$ cat config.mk
export PLATFORM = ihp-sg13g2
export DESIGN_NAME = dmem_arbiter_flat
export DESIGN_NICKNAME = d
export VERILOG_FILES = /design/src/rtl/dmem_pkg.sv /design/src/rtl/dmem_arbiter_if.sv /design/src/rtl/dmem_arbiter_rr_arb2.sv /design/src/rtl/dmem_arbiter.sv /design/src/flat_wrapper.sv
export SDC_FILE = /design/constraint.sdc
export NUM_CORES = 1
export LEC_CHECK = 0
export BUFFER_PORTS_ARGS = -buffer_cell sg13g2_buf_2
export CORE_MARGIN = 22
export CORE_UTILIZATION = 25
export DETAILED_ROUTE_END_ITERATION = 10
export PLACE_DENSITY_LB_ADDON = 0.1
export SLEW_MARGIN = 20
export SYNTH_ARGS = -nofsm -noshare
export SYNTH_HDL_FRONTEND = slang
export SYNTH_HIERARCHICAL = 1
export SYNTH_SLANG_ARGS = --single-unit
$ cat constraint.sdc
create_clock -name clk -period 1.5 [get_ports clk]
set_input_delay 0.3 -clock clk [delete_from_list [all_inputs] [get_ports clk]]
set_output_delay 0.3 -clock clk [all_outputs]
set_load 0.03 [all_outputs]
$ cat src/rtl/dmem_pkg.sv
// Shared types and constants for the data-memory arbiter.
package dmem_pkg;

    // Default widths
    localparam int unsigned ADDR_W  = 16;
    localparam int unsigned WDATA_W = 8;
    localparam int unsigned RDATA_W = 16;

    // Requester indices
    localparam int unsigned PORT_CPU = 0;
    localparam int unsigned PORT_LDR = 1;

    // Arbiter FSM
    typedef enum logic {
        ST_IDLE,
        ST_RD_WAIT
    } state_e;

endpackage

$ cat src/rtl/dmem_arbiter_if.sv
// Requester and memory-side signals of the data-memory arbiter.
interface dmem_arbiter_if
    import dmem_pkg::*;
#(
    parameter int unsigned ADDR_W  = dmem_pkg::ADDR_W,
    parameter int unsigned WDATA_W = dmem_pkg::WDATA_W,
    parameter int unsigned RDATA_W = dmem_pkg::RDATA_W
) ();

    // Port 0 (CPU load/store unit)
    logic               p0_req;
    logic               p0_we;
    logic               p0_lock;
    logic [ADDR_W-1:0]  p0_addr;
    logic [WDATA_W-1:0] p0_wdata;
    logic               p0_gnt;
    logic               p0_rvalid;

    // Port 1 (loader / debug)
    logic               p1_req;
    logic               p1_we;
    logic               p1_lock;
    logic [ADDR_W-1:0]  p1_addr;
    logic [WDATA_W-1:0] p1_wdata;
    logic               p1_gnt;
    logic               p1_rvalid;

    // Shared read return
    logic [RDATA_W-1:0] rdata;

    // Memory side
    logic [ADDR_W-1:0]  mem_addr;
    logic [WDATA_W-1:0] mem_wdata;
    logic               mem_we;
    logic               mem_read_e;
    logic [RDATA_W-1:0] mem_rdata;

    // Arbiter view
    modport slave (
        input  p0_req, p0_we, p0_lock, p0_addr, p0_wdata,
        output p0_gnt, p0_rvalid,
        input  p1_req, p1_we, p1_lock, p1_addr, p1_wdata,
        output p1_gnt, p1_rvalid,
        output rdata,
        output mem_addr, mem_wdata, mem_we, mem_read_e,
        input  mem_rdata
    );

    // Requester / memory view
    modport master (
        output p0_req, p0_we, p0_lock, p0_addr, p0_wdata,
        input  p0_gnt, p0_rvalid,
        output p1_req, p1_we, p1_lock, p1_addr, p1_wdata,
        input  p1_gnt, p1_rvalid,
        input  rdata,
        input  mem_addr, mem_wdata, mem_we, mem_read_e,
        output mem_rdata
    );

endinterface

$ cat src/rtl/dmem_arbiter_rr_arb2.sv
// Two-way round-robin picker: masked requests in, one-hot grant out.
module rr_arb2
    import dmem_pkg::*;
(
    input  logic [1:0] req,
    input  logic       prio,
    input  logic [1:0] mask,
    output logic [1:0] gnt
);

    logic [1:0] act;

    // Single eligible requester wins outright; on conflict prio decides
    always_comb begin
        act = req & mask;
        gnt = act;
        if (&act) begin
            gnt = '0;
            if (prio) gnt[PORT_LDR] = 1'b1;
            else      gnt[PORT_CPU] = 1'b1;
        end
    end

endmodule

$ cat src/rtl/dmem_arbiter.sv
// Shares the single-port data memory between the CPU and the loader port.
// Combinational grant in IDLE, one-cycle read return, optional lock.
module dmem_arbiter
    import dmem_pkg::*;
#(
    parameter int unsigned ADDR_W  = dmem_pkg::ADDR_W,
    parameter int unsigned WDATA_W = dmem_pkg::WDATA_W,
    parameter int unsigned RDATA_W = dmem_pkg::RDATA_W
) (
    input  logic          clk,
    input  logic          rst,
    dmem_arbiter_if.slave bus
);

    state_e state_q, state_d;
    logic   prio_q, prio_d;
    logic   lock_q, lock_d;
    logic   lock_own_q, lock_own_d;
    logic   rd_own_q, rd_own_d;

    logic [1:0]         req;
    logic [1:0]         mask;
    logic [1:0]         gnt;
    logic               any_gnt;
    logic               win;
    logic               win_we;
    logic               win_lock;
    logic [ADDR_W-1:0]  win_addr;
    logic [WDATA_W-1:0] win_wdata;
    logic               rd_phase;
    logic [RDATA_W-1:0] rdata_sel;

    assign req = {bus.p1_req, bus.p0_req};

    // Eligibility: nothing outside IDLE or during reset; only the owner while locked
    always_comb begin
        mask = 2'b11;
        if (lock_q) begin
            mask = '0;
            mask[lock_own_q] = 1'b1;
        end
        if (state_q != ST_IDLE || rst) mask = '0;
    end

    rr_arb2 u_rr_arb2 (
        .req  (req),
        .prio (prio_q),
        .mask (mask),
        .gnt  (gnt)
    );

    // Winner selection and memory strobes
    always_comb begin
        any_gnt   = |gnt;
        win       = gnt[PORT_LDR];
        win_we    = win ? bus.p1_we    : bus.p0_we;
        win_lock  = win ? bus.p1_lock  : bus.p0_lock;
        win_addr  = win ? bus.p1_addr  : bus.p0_addr;
        win_wdata = win ? bus.p1_wdata : bus.p0_wdata;

        bus.p0_gnt     = gnt[PORT_CPU];
        bus.p1_gnt     = gnt[PORT_LDR];
        bus.mem_we     = any_gnt &  win_we;
        bus.mem_read_e = any_gnt & ~win_we;
        bus.mem_addr   = any_gnt ? win_addr  : '0;
        bus.mem_wdata  = any_gnt ? win_wdata : '0;
    end

    // Read return: driven from registered state, suppressed while in reset
    always_comb begin
        rd_phase      = (state_q == ST_RD_WAIT) && !rst;
        rdata_sel     = rd_phase ? bus.mem_rdata : '0;
        bus.rdata     = rdata_sel;
        bus.p0_rvalid = rd_phase && (rd_own_q == 1'(PORT_CPU));
        bus.p1_rvalid = rd_phase && (rd_own_q == 1'(PORT_LDR));
    end

    // Next state: FSM, fairness pointer and lock tracking
    always_comb begin
        state_d    = state_q;
        prio_d     = prio_q;
        lock_d     = lock_q;
        lock_own_d = lock_own_q;
        rd_own_d   = rd_own_q;
        case (state_q)
            ST_IDLE: begin
                if (any_gnt) begin
                    if (!win_we) begin
                        state_d  = ST_RD_WAIT;
                        rd_own_d = win;
                    end
                    if (win_lock) begin
                        lock_d     = 1'b1;
                        lock_own_d = win;
                    end else begin
                        // covers both a plain grant and an owner's unlocking access
                        lock_d = 1'b0;
                        prio_d = ~win;
                    end
                end else if (lock_q && !req[lock_own_q]) begin
                    lock_d = 1'b0;
                    prio_d = ~lock_own_q;
                end
            end
            ST_RD_WAIT: state_d = ST_IDLE;
            default:    state_d = ST_IDLE;
        endcase
    end

    // State registers with synchronous reset
    always_ff @(posedge clk) begin
        if (rst) begin
            state_q    <= ST_IDLE;
            prio_q     <= 1'b0;
            lock_q     <= 1'b0;
            lock_own_q <= 1'b0;
            rd_own_q   <= 1'b0;
        end else begin
            state_q    <= state_d;
            prio_q     <= prio_d;
            lock_q     <= lock_d;
            lock_own_q <= lock_own_d;
            rd_own_q   <= rd_own_d;
        end
    end

endmodule

$ cat src/flat_wrapper.sv
// flat-port wrapper written by rule: the top's interface ports become plain ports
module dmem_arbiter_flat import dmem_pkg::*;
#(
    parameter int unsigned ADDR_W  = dmem_pkg::ADDR_W,
    parameter int unsigned WDATA_W = dmem_pkg::WDATA_W,
    parameter int unsigned RDATA_W = dmem_pkg::RDATA_W
)
  (clk, rst, bus_p0_req, bus_p0_we, bus_p0_lock, bus_p0_addr, bus_p0_wdata, bus_p0_gnt, bus_p0_rvalid, bus_p1_req, bus_p1_we, bus_p1_lock, bus_p1_addr, bus_p1_wdata, bus_p1_gnt, bus_p1_rvalid, bus_rdata, bus_mem_addr, bus_mem_wdata, bus_mem_we, bus_mem_read_e, bus_mem_rdata);
  dmem_arbiter_if #(.ADDR_W(ADDR_W), .WDATA_W(WDATA_W), .RDATA_W(RDATA_W)) bus_i ();
  input  logic clk;
  input  logic rst;
  input wire logic [$bits(bus_i.p0_req)-1:0] bus_p0_req;
  input wire logic [$bits(bus_i.p0_we)-1:0] bus_p0_we;
  input wire logic [$bits(bus_i.p0_lock)-1:0] bus_p0_lock;
  input wire logic [$bits(bus_i.p0_addr)-1:0] bus_p0_addr;
  input wire logic [$bits(bus_i.p0_wdata)-1:0] bus_p0_wdata;
  output wire logic [$bits(bus_i.p0_gnt)-1:0] bus_p0_gnt;
  output wire logic [$bits(bus_i.p0_rvalid)-1:0] bus_p0_rvalid;
  input wire logic [$bits(bus_i.p1_req)-1:0] bus_p1_req;
  input wire logic [$bits(bus_i.p1_we)-1:0] bus_p1_we;
  input wire logic [$bits(bus_i.p1_lock)-1:0] bus_p1_lock;
  input wire logic [$bits(bus_i.p1_addr)-1:0] bus_p1_addr;
  input wire logic [$bits(bus_i.p1_wdata)-1:0] bus_p1_wdata;
  output wire logic [$bits(bus_i.p1_gnt)-1:0] bus_p1_gnt;
  output wire logic [$bits(bus_i.p1_rvalid)-1:0] bus_p1_rvalid;
  output wire logic [$bits(bus_i.rdata)-1:0] bus_rdata;
  output wire logic [$bits(bus_i.mem_addr)-1:0] bus_mem_addr;
  output wire logic [$bits(bus_i.mem_wdata)-1:0] bus_mem_wdata;
  output wire logic [$bits(bus_i.mem_we)-1:0] bus_mem_we;
  output wire logic [$bits(bus_i.mem_read_e)-1:0] bus_mem_read_e;
  input wire logic [$bits(bus_i.mem_rdata)-1:0] bus_mem_rdata;
  assign bus_i.p0_req = bus_p0_req;
  assign bus_i.p0_we = bus_p0_we;
  assign bus_i.p0_lock = bus_p0_lock;
  assign bus_i.p0_addr = bus_p0_addr;
  assign bus_i.p0_wdata = bus_p0_wdata;
  assign bus_p0_gnt = bus_i.p0_gnt;
  assign bus_p0_rvalid = bus_i.p0_rvalid;
  assign bus_i.p1_req = bus_p1_req;
  assign bus_i.p1_we = bus_p1_we;
  assign bus_i.p1_lock = bus_p1_lock;
  assign bus_i.p1_addr = bus_p1_addr;
  assign bus_i.p1_wdata = bus_p1_wdata;
  assign bus_p1_gnt = bus_i.p1_gnt;
  assign bus_p1_rvalid = bus_i.p1_rvalid;
  assign bus_rdata = bus_i.rdata;
  assign bus_mem_addr = bus_i.mem_addr;
  assign bus_mem_wdata = bus_i.mem_wdata;
  assign bus_mem_we = bus_i.mem_we;
  assign bus_mem_read_e = bus_i.mem_read_e;
  assign bus_i.mem_rdata = bus_mem_rdata;
  dmem_arbiter #(.ADDR_W(ADDR_W), .WDATA_W(WDATA_W), .RDATA_W(RDATA_W)) u_core (.clk(clk), .rst(rst), .bus(bus_i));
endmodule
==> qor.log, run 1 <==
qor: outcome.status complete, but fails checks
qor: outcome.violations setup timing
qor: clock_network.insertion_delay 160 ps
qor: synthesis.yosys-top-cells-area a22oi_1, dfrbpq_1, and2_1
qor: floorplan.io_pins 118
qor: synthesis.synth-compound-area-share 28.4%
qor: synthesis.yosys.area.top_type a22oi_1
qor: job.drv.max_cap_violation_count 0
qor: finish.num_antenna_cells 0
qor: grt.antenna_found_initial 0
qor: hold_path.worstHoldPathType flop to flop
qor: floorplan.core_area 4830 sq um
qor: route.detailroute.wirelength.metal4 79 um
qor: power_and_ir_drop.pwr_density_cell 242 nW/um^2
qor: synthesis.synth_top_area_share 22.2%
qor: route.drt_first_iter_violations 80
qor: finish.layout_common_cells buf_2, a22oi_1, inv_2, buf_4
qor: finish.nNetsFinal 332
qor: clock_network.cts.sinks 5
qor: synthesis.synth_xor_xnor_area_share 0%
qor: worst_setup_path.worstPathArrival 1270 ps
qor: floorplan.tap_cells 0
qor: sta.rsz_0062_raised_after_global_routing yes
qor: floorplan.initial_utilization 26.3%
qor: sta.worst-slew-pin-transition 192 ps
qor: sta.setup_viol 24
qor: clock_network.total_cts_buffers 3
qor: grt.via_count_of_the_first_global_routing_pass 1,176
qor: place.port_buffers 117
qor: synthesis.synthMuxAreaShare 2.86%
qor: floorplan.die_footprint 13,300 sq um
qor: worst_setup_path.worstPathMaxFanout 8
qor: synthesis.yosys.area_share.simple 28.9%
qor: finish.syn2layout_area_growth 136%
qor: finish.commonest_non_fill_non_tap_cell_in_the_layout buf_2
qor: route.remaining_drc_errors 0
qor: finish.filler_cell_count 297
qor: grt.grt_pass1_wl 9.53 mm
qor: sta.final_critical_path_setup_slack -69.6 ps
qor: place.preCtsSetupSlack -122 ps
qor: sta.timing.slew.headroom 92.3%
qor: clock_network.clockBufferDepth 2
qor: synthesis.synth_comb_area_leader simple AND/OR/NAND/NOR gates
qor: synthesis.post_synth_instance_area 1270 sq um
qor: route.first_pass_iters 4
qor: synthesis.ys_warn_count 5
qor: synthesis.synth-seq-cells 5
qor: route.route.vias.total 1,216
qor: sta.finalMaxSlewViolations 0
qor: clock_network.cts.root.buffer_cell buf_4
qor: route.post_drt_via_cell_ratio 4.69
qor: finish.layout-drive-gt1-share 64.5%
qor: synthesis.synth_area_per_cell 10.6 sq um
qor: route.detail_route.wirelength.metal2 3.65 mm
qor: finish.multiInputGateArea 782 sq um
qor: floorplan.die_h 115 um
qor: sta.post-route-period-util 105%
qor: sta.hold_viol_final 0
qor: route.top_layer Metal4
qor: route.post_detailed_route_count_of_antenna_violating_nets 0
qor: clock_network.tritoncts done
qor: sta.fanout_violations 0
qor: synthesis.yosysUniqueCellTypes 24
qor: place.gp_congestion 0.639
qor: worst_setup_path.timing_worst_setup_path_type input port to primary output
qor: grt.globalRouteTotalUtil 6.77%
qor: clock_network.clock_tree.htree_level_count 1
qor: route.route.final.wire_length 6.73 mm
qor: synthesis.postSynthCellCount 120
qor: finish.seqCellArea 245 sq um
qor: sta.finalClockSkew 2.60 ps
qor: floorplan.placementRows 18
qor: floorplan.die_w 115 um
qor: synthesis.synth_sequential_area_ratio 19.3%
qor: worst_setup_path.cp-start-kind input port
qor: power_and_ir_drop.power.static_leakage 0.144 uW
qor: power_and_ir_drop.design_power_total 725 uW
qor: grt.grt_start_max_net_pins 9
qor: clock_network.postCtsHoldBufs 0
qor: worst_setup_path.worst-endpoint-required 1200 ps
qor: sta.fmax 0.637 GHz
qor: sta.post-route-min-period 1570 ps
qor: route.routed-wl-metal3 3.00 mm
qor: grt.grt-ovfl-total 0
qor: route.detail_route.wl_per_cell 26.0 um
qor: place.dp_hpwl 5.94 mm
qor: power_and_ir_drop.ir_drop 0.00253 V
qor: clock_network.worst_setup_hold_path_clk_slew 30 ps
qor: worst_setup_path.worstSetupEndpointType primary output
-- repair_timing --
action	in CTS	in global routing
setup endpoints to repair	25	26
resized for setup	43	10
endpoints found under the hold margin	0	0
setup buffers	3	0
pin swaps	14	3
-- area by class of cell --
type                            count  share of cell area, %
Clock buffer                        3                   1.45
Clock inverter                      1                  0.182
Inverter                           29                   7.03
Multi-Input combinational cell     76                   26.1
Sequential cell                     5                   8.18
Tie cell                            5                   1.21
Timing Repair Buffer              140                   55.8
-- routing by layer --
layer   track usage [%]  vias to the layer above
Metal5                0                        -
Metal4                0                        0
Metal3             10.8                       17
Metal2             17.1                      523
Metal1                -                      676
-- where the power goes --
group,switching [uW],internal (uW)
clock network,38.1,74.8
registers,6.17,195
logic,189,222
total,234,491
-- cells by family (layout without fill, tap and decap cells) --
family	count (synthesis)	in the layout
multiplexers	2	2
other	1	5
AND/OR/NAND/NOR	40	40
flip-flops	5	5
AO/OA/AOI/OAI	34	34
buffers and inverters	38	173
-- critical path, cell delays in order --
cell	delay [ps]
buf_16	60
or2_1	140
a21oi_2	80
nand3_1	90
and3_2	110
nor2b_2	90
buf_8	90
buf_8	80
a22oi_1	100
inv_2	50
buf_4	90
-- path summary, 6_finish.rpt --
kind / start / to / slack (ps) / cells after the start
setup reg to reg: u_core/state_q / u_core/rd_own_q / 170 / 11
hold reg to reg: u_core/rd_own_q / u_core/rd_own_q / 320 / 2
hold / removal: u_core/rd_own_q / u_core/rd_own_q / 320 / 2
setup / recovery: rst / bus_mem_addr[9] / -70 / 11
-- cells in the mapped netlist --
cell type,number
nand4_1,1
nor2b_1,4
a22oi_1,26
nor2_1,3
nand2b_1,1
nand2_1,3
inv_1,28
buf_2,5
mux2_1,2
inv_4,1
tiehi,1
and3_1,2
or2_1,1
and2_1,18
a221oi_1,1
nor3_1,3
buf_8,1
nand3b_1,1
nor2_2,1
dfrbpq_1,5
buf_1,3
o21ai_1,3
a21oi_1,4
nand3_1,2
-- state kept, by name, summed over array words and instances (netlist names) --
name / count
u_core/prio_q: 1
u_core/state_q: 1
u_core/lock_own_q: 1
u_core/lock_q: 1
u_core/rd_own_q: 1
-- metrics by stage --
step	hold slack [ps]	util, %	setup TNS, ps	area, sq um	instances
after floorplan	290	-	-1650	1440	124
after global placement	313	52.6	-1600	2540	252
after CTS	318	60.5	-1340	2920	259
after global routing	340	62.0	-2950	3000	259
final	322	62.0	-1180	3000	259
after detailed placement	309	52.6	-2500	2540	252
Note: power is estimated with default switching activity, not from simulation.
==> run 2: changes to the inputs <==
Clock period 1.5 ns to 2.01 ns, I/O delays scaled along.
==> qor.log, run 2 (synthesis results as in run 1) <==
qor: finish.post-route-cell-area 2440 sq um
qor: finish.syn2layout_area_growth 92.0%
qor: route.post_drt_via_cell_ratio 4.47
qor: route.remaining_drc_errors 0
qor: clock_network.cts_setup_buffers 0
qor: place.gp_congestion 0.630
qor: route.detail_route.wl_per_cell 24.2 um
qor: route.route.vias.total 1,121
qor: power_and_ir_drop.design_power_total 449 uW
qor: floorplan.die_h 115 um
qor: place.dp_hpwl 5.53 mm
qor: sta.setup_viol 0
qor: sta.finalClockSkew 0.269 ps
qor: worst_setup_path.timing_worst_setup_path_type input port to primary output
qor: place.port_buffers 117
qor: hold_path.worstHoldPathType flop to flop
qor: clock_network.worst_setup_hold_path_clk_slew 30 ps
qor: floorplan.core_area 4830 sq um
qor: floorplan.die_w 115 um
qor: finish.layout-drive-gt1-share 50.6%
qor: power_and_ir_drop.ir_drop 0.000514 V
qor: finish.filler_cell_count 335
qor: power_and_ir_drop.pwr_density_cell 184 nW/um^2
qor: route.first_pass_iters 4
qor: worst_setup_path.worstPathArrival 1460 ps
qor: clock_network.cts.sinks 5
qor: sta.rsz_0062_raised_after_global_routing no
qor: worst_setup_path.worst-endpoint-required 1610 ps
qor: worst_setup_path.worstSetupEndpointType primary output
qor: route.drt_first_iter_violations 38
qor: route.route.final.wire_length 6.07 mm
qor: sta.finalSetupTns 0 ps
qor: grt.grt_start_max_net_pins 9
qor: grt.grt-ovfl-total 0
qor: worst_setup_path.cp-start-kind input port
qor: clock_network.total_cts_buffers 3
qor: floorplan.tap_cells 0
qor: floorplan.io_pins 118
qor: clock_network.clockBufferDepth 2
qor: clock_network.insertion_delay 150 ps
qor: sta.fanout_violations 0
qor: place.post_dp_cell_area 2380 sq um
qor: sta.post-route-min-period 1860 ps
qor: floorplan.die_footprint 13,300 sq um
qor: grt.grt_pass1_wl 8.64 mm
qor: route.post_detailed_route_count_of_antenna_violating_nets 0
qor: hold_path.min_from u_core/rd_own_q
qor: job.drv.max_cap_violation_count 0
qor: clock_network.clock_tree.htree_level_count 1
qor: sta.finalMaxSlewViolations 0
qor: floorplan.placementRows 18
qor: finish.nNetsFinal 324
qor: grt.globalRouteTotalUtil 6.06%
qor: worst_setup_path.worstPathMaxFanout 8
qor: sta.hold-worst-slack 319 ps
qor: sta.post-route-period-util 92.5%
qor: sta.timing.slew.headroom 91.2%
qor: sta.worst-slew-pin-transition 220 ps
qor: floorplan.initial_utilization 26.3%
qor: grt.antenna_found_initial 0
qor: worst_setup_path.cp-startpoint rst
qor: finish.commonest_non_fill_non_tap_cell_in_the_layout buf_2
qor: power_and_ir_drop.power.static_leakage 0.160 uW
qor: finish.num_antenna_cells 0
qor: worst_setup_path.r2r_start u_core/state_q
qor: sta.hold_viol_final 0
qor: sta.fmax 0.538 GHz
qor: outcome.status finished, final reports clean
qor: clock_network.postCtsHoldBufs 0
qor: grt.via_count_of_the_first_global_routing_pass 1,178
qor: clock_network.tritoncts done
qor: finish.layout_common_cells buf_2, inv_1, a22oi_1, and2_1, buf_1
qor: clock_network.cts.root.buffer_cell buf_4
-- run 2: changes by cell type in the layout (fill, tap and decap cells not counted), moves of 16 or more --
cell | previous run | this run
buf_2 | 94 | 121
inv_1 | 3 | 29
inv_2 | 26 | 0
buf_8 | 18 | 0
buf_4 | 19 | 3
-- run 2: critical path, stage by stage --
cell	delay (ps)
buf_2	60
or2_1	120
a21oi_1	110
and3_1	190
buf_1	140
buf_1	180
a22oi_1	100
inv_1	40
buf_2	110
-- run 2: area by class of cell --
class / count / area, sq um / share of cell area [%]
Timing Repair Buffer: 132 / 1180 / 48.3
Tie cell: 5 / 36.3 / 1.49
Clock inverter: 1 / 5.44 / 0.223
Inverter: 29 / 163 / 6.70
Sequential cell: 5 / 245 / 10.0
Clock buffer: 3 / 43.5 / 1.79
Multi-Input combinational cell: 76 / 767 / 31.5
-- run 2: per-stage QoR --
stage | utilization, % | setup slack [ps] | std cells
2_1_floorplan | - | 56.2 | 124
3_3_place_gp | 49.2 | 91.8 | 247
3_5_place_dp | 49.2 | 63.4 | 247
4_1_cts | 50.3 | 43.7 | 251
5_1_grt | 50.5 | 2.03 | 251
6_report | 50.5 | 152 | 251
-- run 2: power breakdown --
part / switching [uW] / internal, uW
clock network: 24.3 / 55.7
logic: 121 / 97.9
registers: 4.46 / 145
total: 150 / 299
-- run 2: final timing paths --
check	to	slack [ps]	cells after the start
worst max-delay path	bus_mem_addr[9]	150	9
worst min-delay path	u_core/rd_own_q	320	2
worst max register to register	u_core/prio_q	400	8
worst min register to register	u_core/rd_own_q	320	2
-- run 2: routing by layer --
layer	part of all wire, %	routed length (um)	GRT usage [%]	vias to the layer above
Metal3	52	3130	11.1	8
Metal4	0.35	21	0	0
Metal1	-	-	-	659
Metal2	48	2910	13.4	454
Metal5	0	0	0	-
-- run 2: timing repair --
item	in CTS	in global routing
endpoints found under the setup margin	0	17
hold endpoints to repair	0	0
gates resized for setup	0	4
==> run 3: changes to the inputs <==
Settings changed: CELL_PAD_IN_SITES_DETAIL_PLACEMENT set to 0, CELL_PAD_IN_SITES_GLOBAL_PLACEMENT set to 1, CORE_UTILIZATION 25 to 21.
==> qor.log, run 3 (synthesis results as in run 1) <==
qor: clock_network.tritoncts done
qor: clock_network.insertion_delay 160 ps
qor: finish.num_antenna_cells 0
qor: place.preCtsSetupSlack 119 ps
qor: sta.hold_viol_final 0
qor: floorplan.core_area 5840 sq um
qor: power_and_ir_drop.ir_drop 0.00171 V
qor: route.routed-wl-metal3 3.55 mm
qor: worst_setup_path.cp-start-kind input port
qor: power_and_ir_drop.design_power_total 458 uW
qor: grt.via_count_of_the_first_global_routing_pass 1,258
qor: outcome.status finished, final reports clean
qor: worst_setup_path.worstPathMaxFanout 8
qor: floorplan.die_w 122 um
qor: worst_setup_path.timing_worst_setup_path_type input port to primary output
qor: floorplan.die_footprint 14,800 sq um
qor: route.route.vias.total 1,183
qor: place.port_buffers 117
qor: sta.post-route-period-util 92.7%
qor: floorplan.initial_utilization 21.7%
qor: clock_network.total_cts_buffers 3
qor: floorplan.tap_cells 0
qor: route.detail_route.wl_per_cell 25.6 um
qor: clock_network.clock_tree.htree_level_count 1
qor: clock_network.cts_setup_buffers 0
qor: clock_network.cts.root.buffer_cell buf_4
qor: route.first_pass_iters 2
qor: clock_network.clockBufferDepth 2
qor: job.drv.max_cap_violation_count 0
qor: worst_setup_path.worst-endpoint-required 1610 ps
qor: sta.hold-worst-slack 330 ps
qor: sta.finalSetupTns 0 ps
qor: route.detail_route.wirelength.metal2 2.88 mm
qor: power_and_ir_drop.pwr_density_cell 187 nW/um^2
qor: place.dp_hpwl 5.88 mm
qor: floorplan.placementRows 20
qor: route.drt_first_iter_violations 20
qor: hold_path.worstHoldPathType flop to flop
qor: sta.finalClockSkew 2.51 ps
qor: finish.finalNonFillerCells 252
qor: sta.worst-slew-pin-transition 209 ps
qor: finish.syn2layout_area_growth 92.4%
qor: sta.fanout_violations 0
qor: finish.nNetsFinal 325
qor: floorplan.io_pins 118
qor: sta.final_critical_path_setup_slack 147 ps
qor: route.detailroute.wirelength.metal4 10 um
qor: finish.filler_cell_count 395
qor: sta.post-route-min-period 1860 ps
qor: sta.fmax 0.537 GHz
qor: place.place_inst 248
qor: sta.rsz_0062_raised_after_global_routing no
qor: clock_network.cts.sinks 5
qor: worst_setup_path.worstSetupEndpointType primary output
qor: clock_network.worst_setup_hold_path_clk_slew 30 ps
qor: finish.layout_common_cells buf_2, inv_1, a22oi_1, and2_1, buf_1
qor: grt.grt_pass1_wl 8.91 mm
qor: sta.finalMaxSlewViolations 0
qor: sta.setup_viol 0
qor: worst_setup_path.worstPathArrival 1460 ps
qor: floorplan.die_h 122 um
qor: finish.commonest_non_fill_non_tap_cell_in_the_layout buf_2
qor: route.route.final.wire_length 6.44 mm
qor: grt.globalRouteTotalUtil 5.75%
qor: grt.antenna_found_initial 0
qor: route.post_drt_via_cell_ratio 4.69
qor: finish.layout-drive-gt1-share 49.2%
qor: sta.timing.slew.headroom 91.7%
qor: place.gp_congestion 0.639
qor: grt.grt-ovfl-total 0
qor: route.remaining_drc_errors 0
qor: power_and_ir_drop.power.static_leakage 0.225 uW
qor: route.post_detailed_route_count_of_antenna_violating_nets 0
qor: grt.grt_start_max_net_pins 9
[run 3: path summary, 6_finish.rpt]
check                                      from              end  slack (ps)  cells past startpoint
worst min register to register  u_core/rd_own_q  u_core/rd_own_q         330                      2
worst min-delay path            u_core/rd_own_q  u_core/rd_own_q         330                      2
worst max-delay path                        rst  bus_mem_addr[0]         150                     11
worst max register to register   u_core/state_q    u_core/prio_q         420                      8
[run 3: stage by stage]
| stage | util [%] | area, sq um |
|---|---|---|
| 2_1_floorplan | - | 1300 |
| 3_3_place_gp | 41.0 | 2390 |
| 3_5_place_dp | 41.0 | 2390 |
| 4_1_cts | 41.8 | 2440 |
| 5_1_grt | 41.8 | 2440 |
| 6_report | 41.8 | 2440 |
[run 3: repair_timing]
action | CTS | global route
resized for setup | 0 | 1
endpoints found under the setup margin | 0 | 1
hold buffers | 0 | 0
[run 3: power breakdown]
part / internal [uW] / total, uW / switching (uW)
logic: 97.9 / 223 / 125
registers: 145 / 149 / 4.07
clock network: 55.9 / 86.3 / 30.3
[run 3: critical path: stages]
cell      delay, ps
buf_2            60
or2_1           120
a21oi_1         100
nand3b_1         90
and3_1          100
nor2b_1         110
buf_1           120
buf_4           120
a22oi_1          70
inv_1            50
buf_2           110
[run 3: cell type report]
cell class	instances	area (sq um)	share of cell area (%)
inverter	29	163	6.68
multi-input combinational	76	764	31.3
clock inverter	1	5.44	0.223
sequential	5	245	10.0
clock buffer	3	43.5	1.78
timing repair buffer	133	1190	48.6
tie	5	36.3	1.48
[run 3: per-layer routing]
| layer | track usage [%] | share of wire, % | up-vias |
|---|---|---|---|
| Metal1 | - | - | 660 |
| Metal2 | 12.3 | 45 | 519 |
| Metal3 | 10.9 | 55 | 4 |
| Metal4 | 0 | 0.16 | 0 |
| Metal5 | 0 | 0 | - |
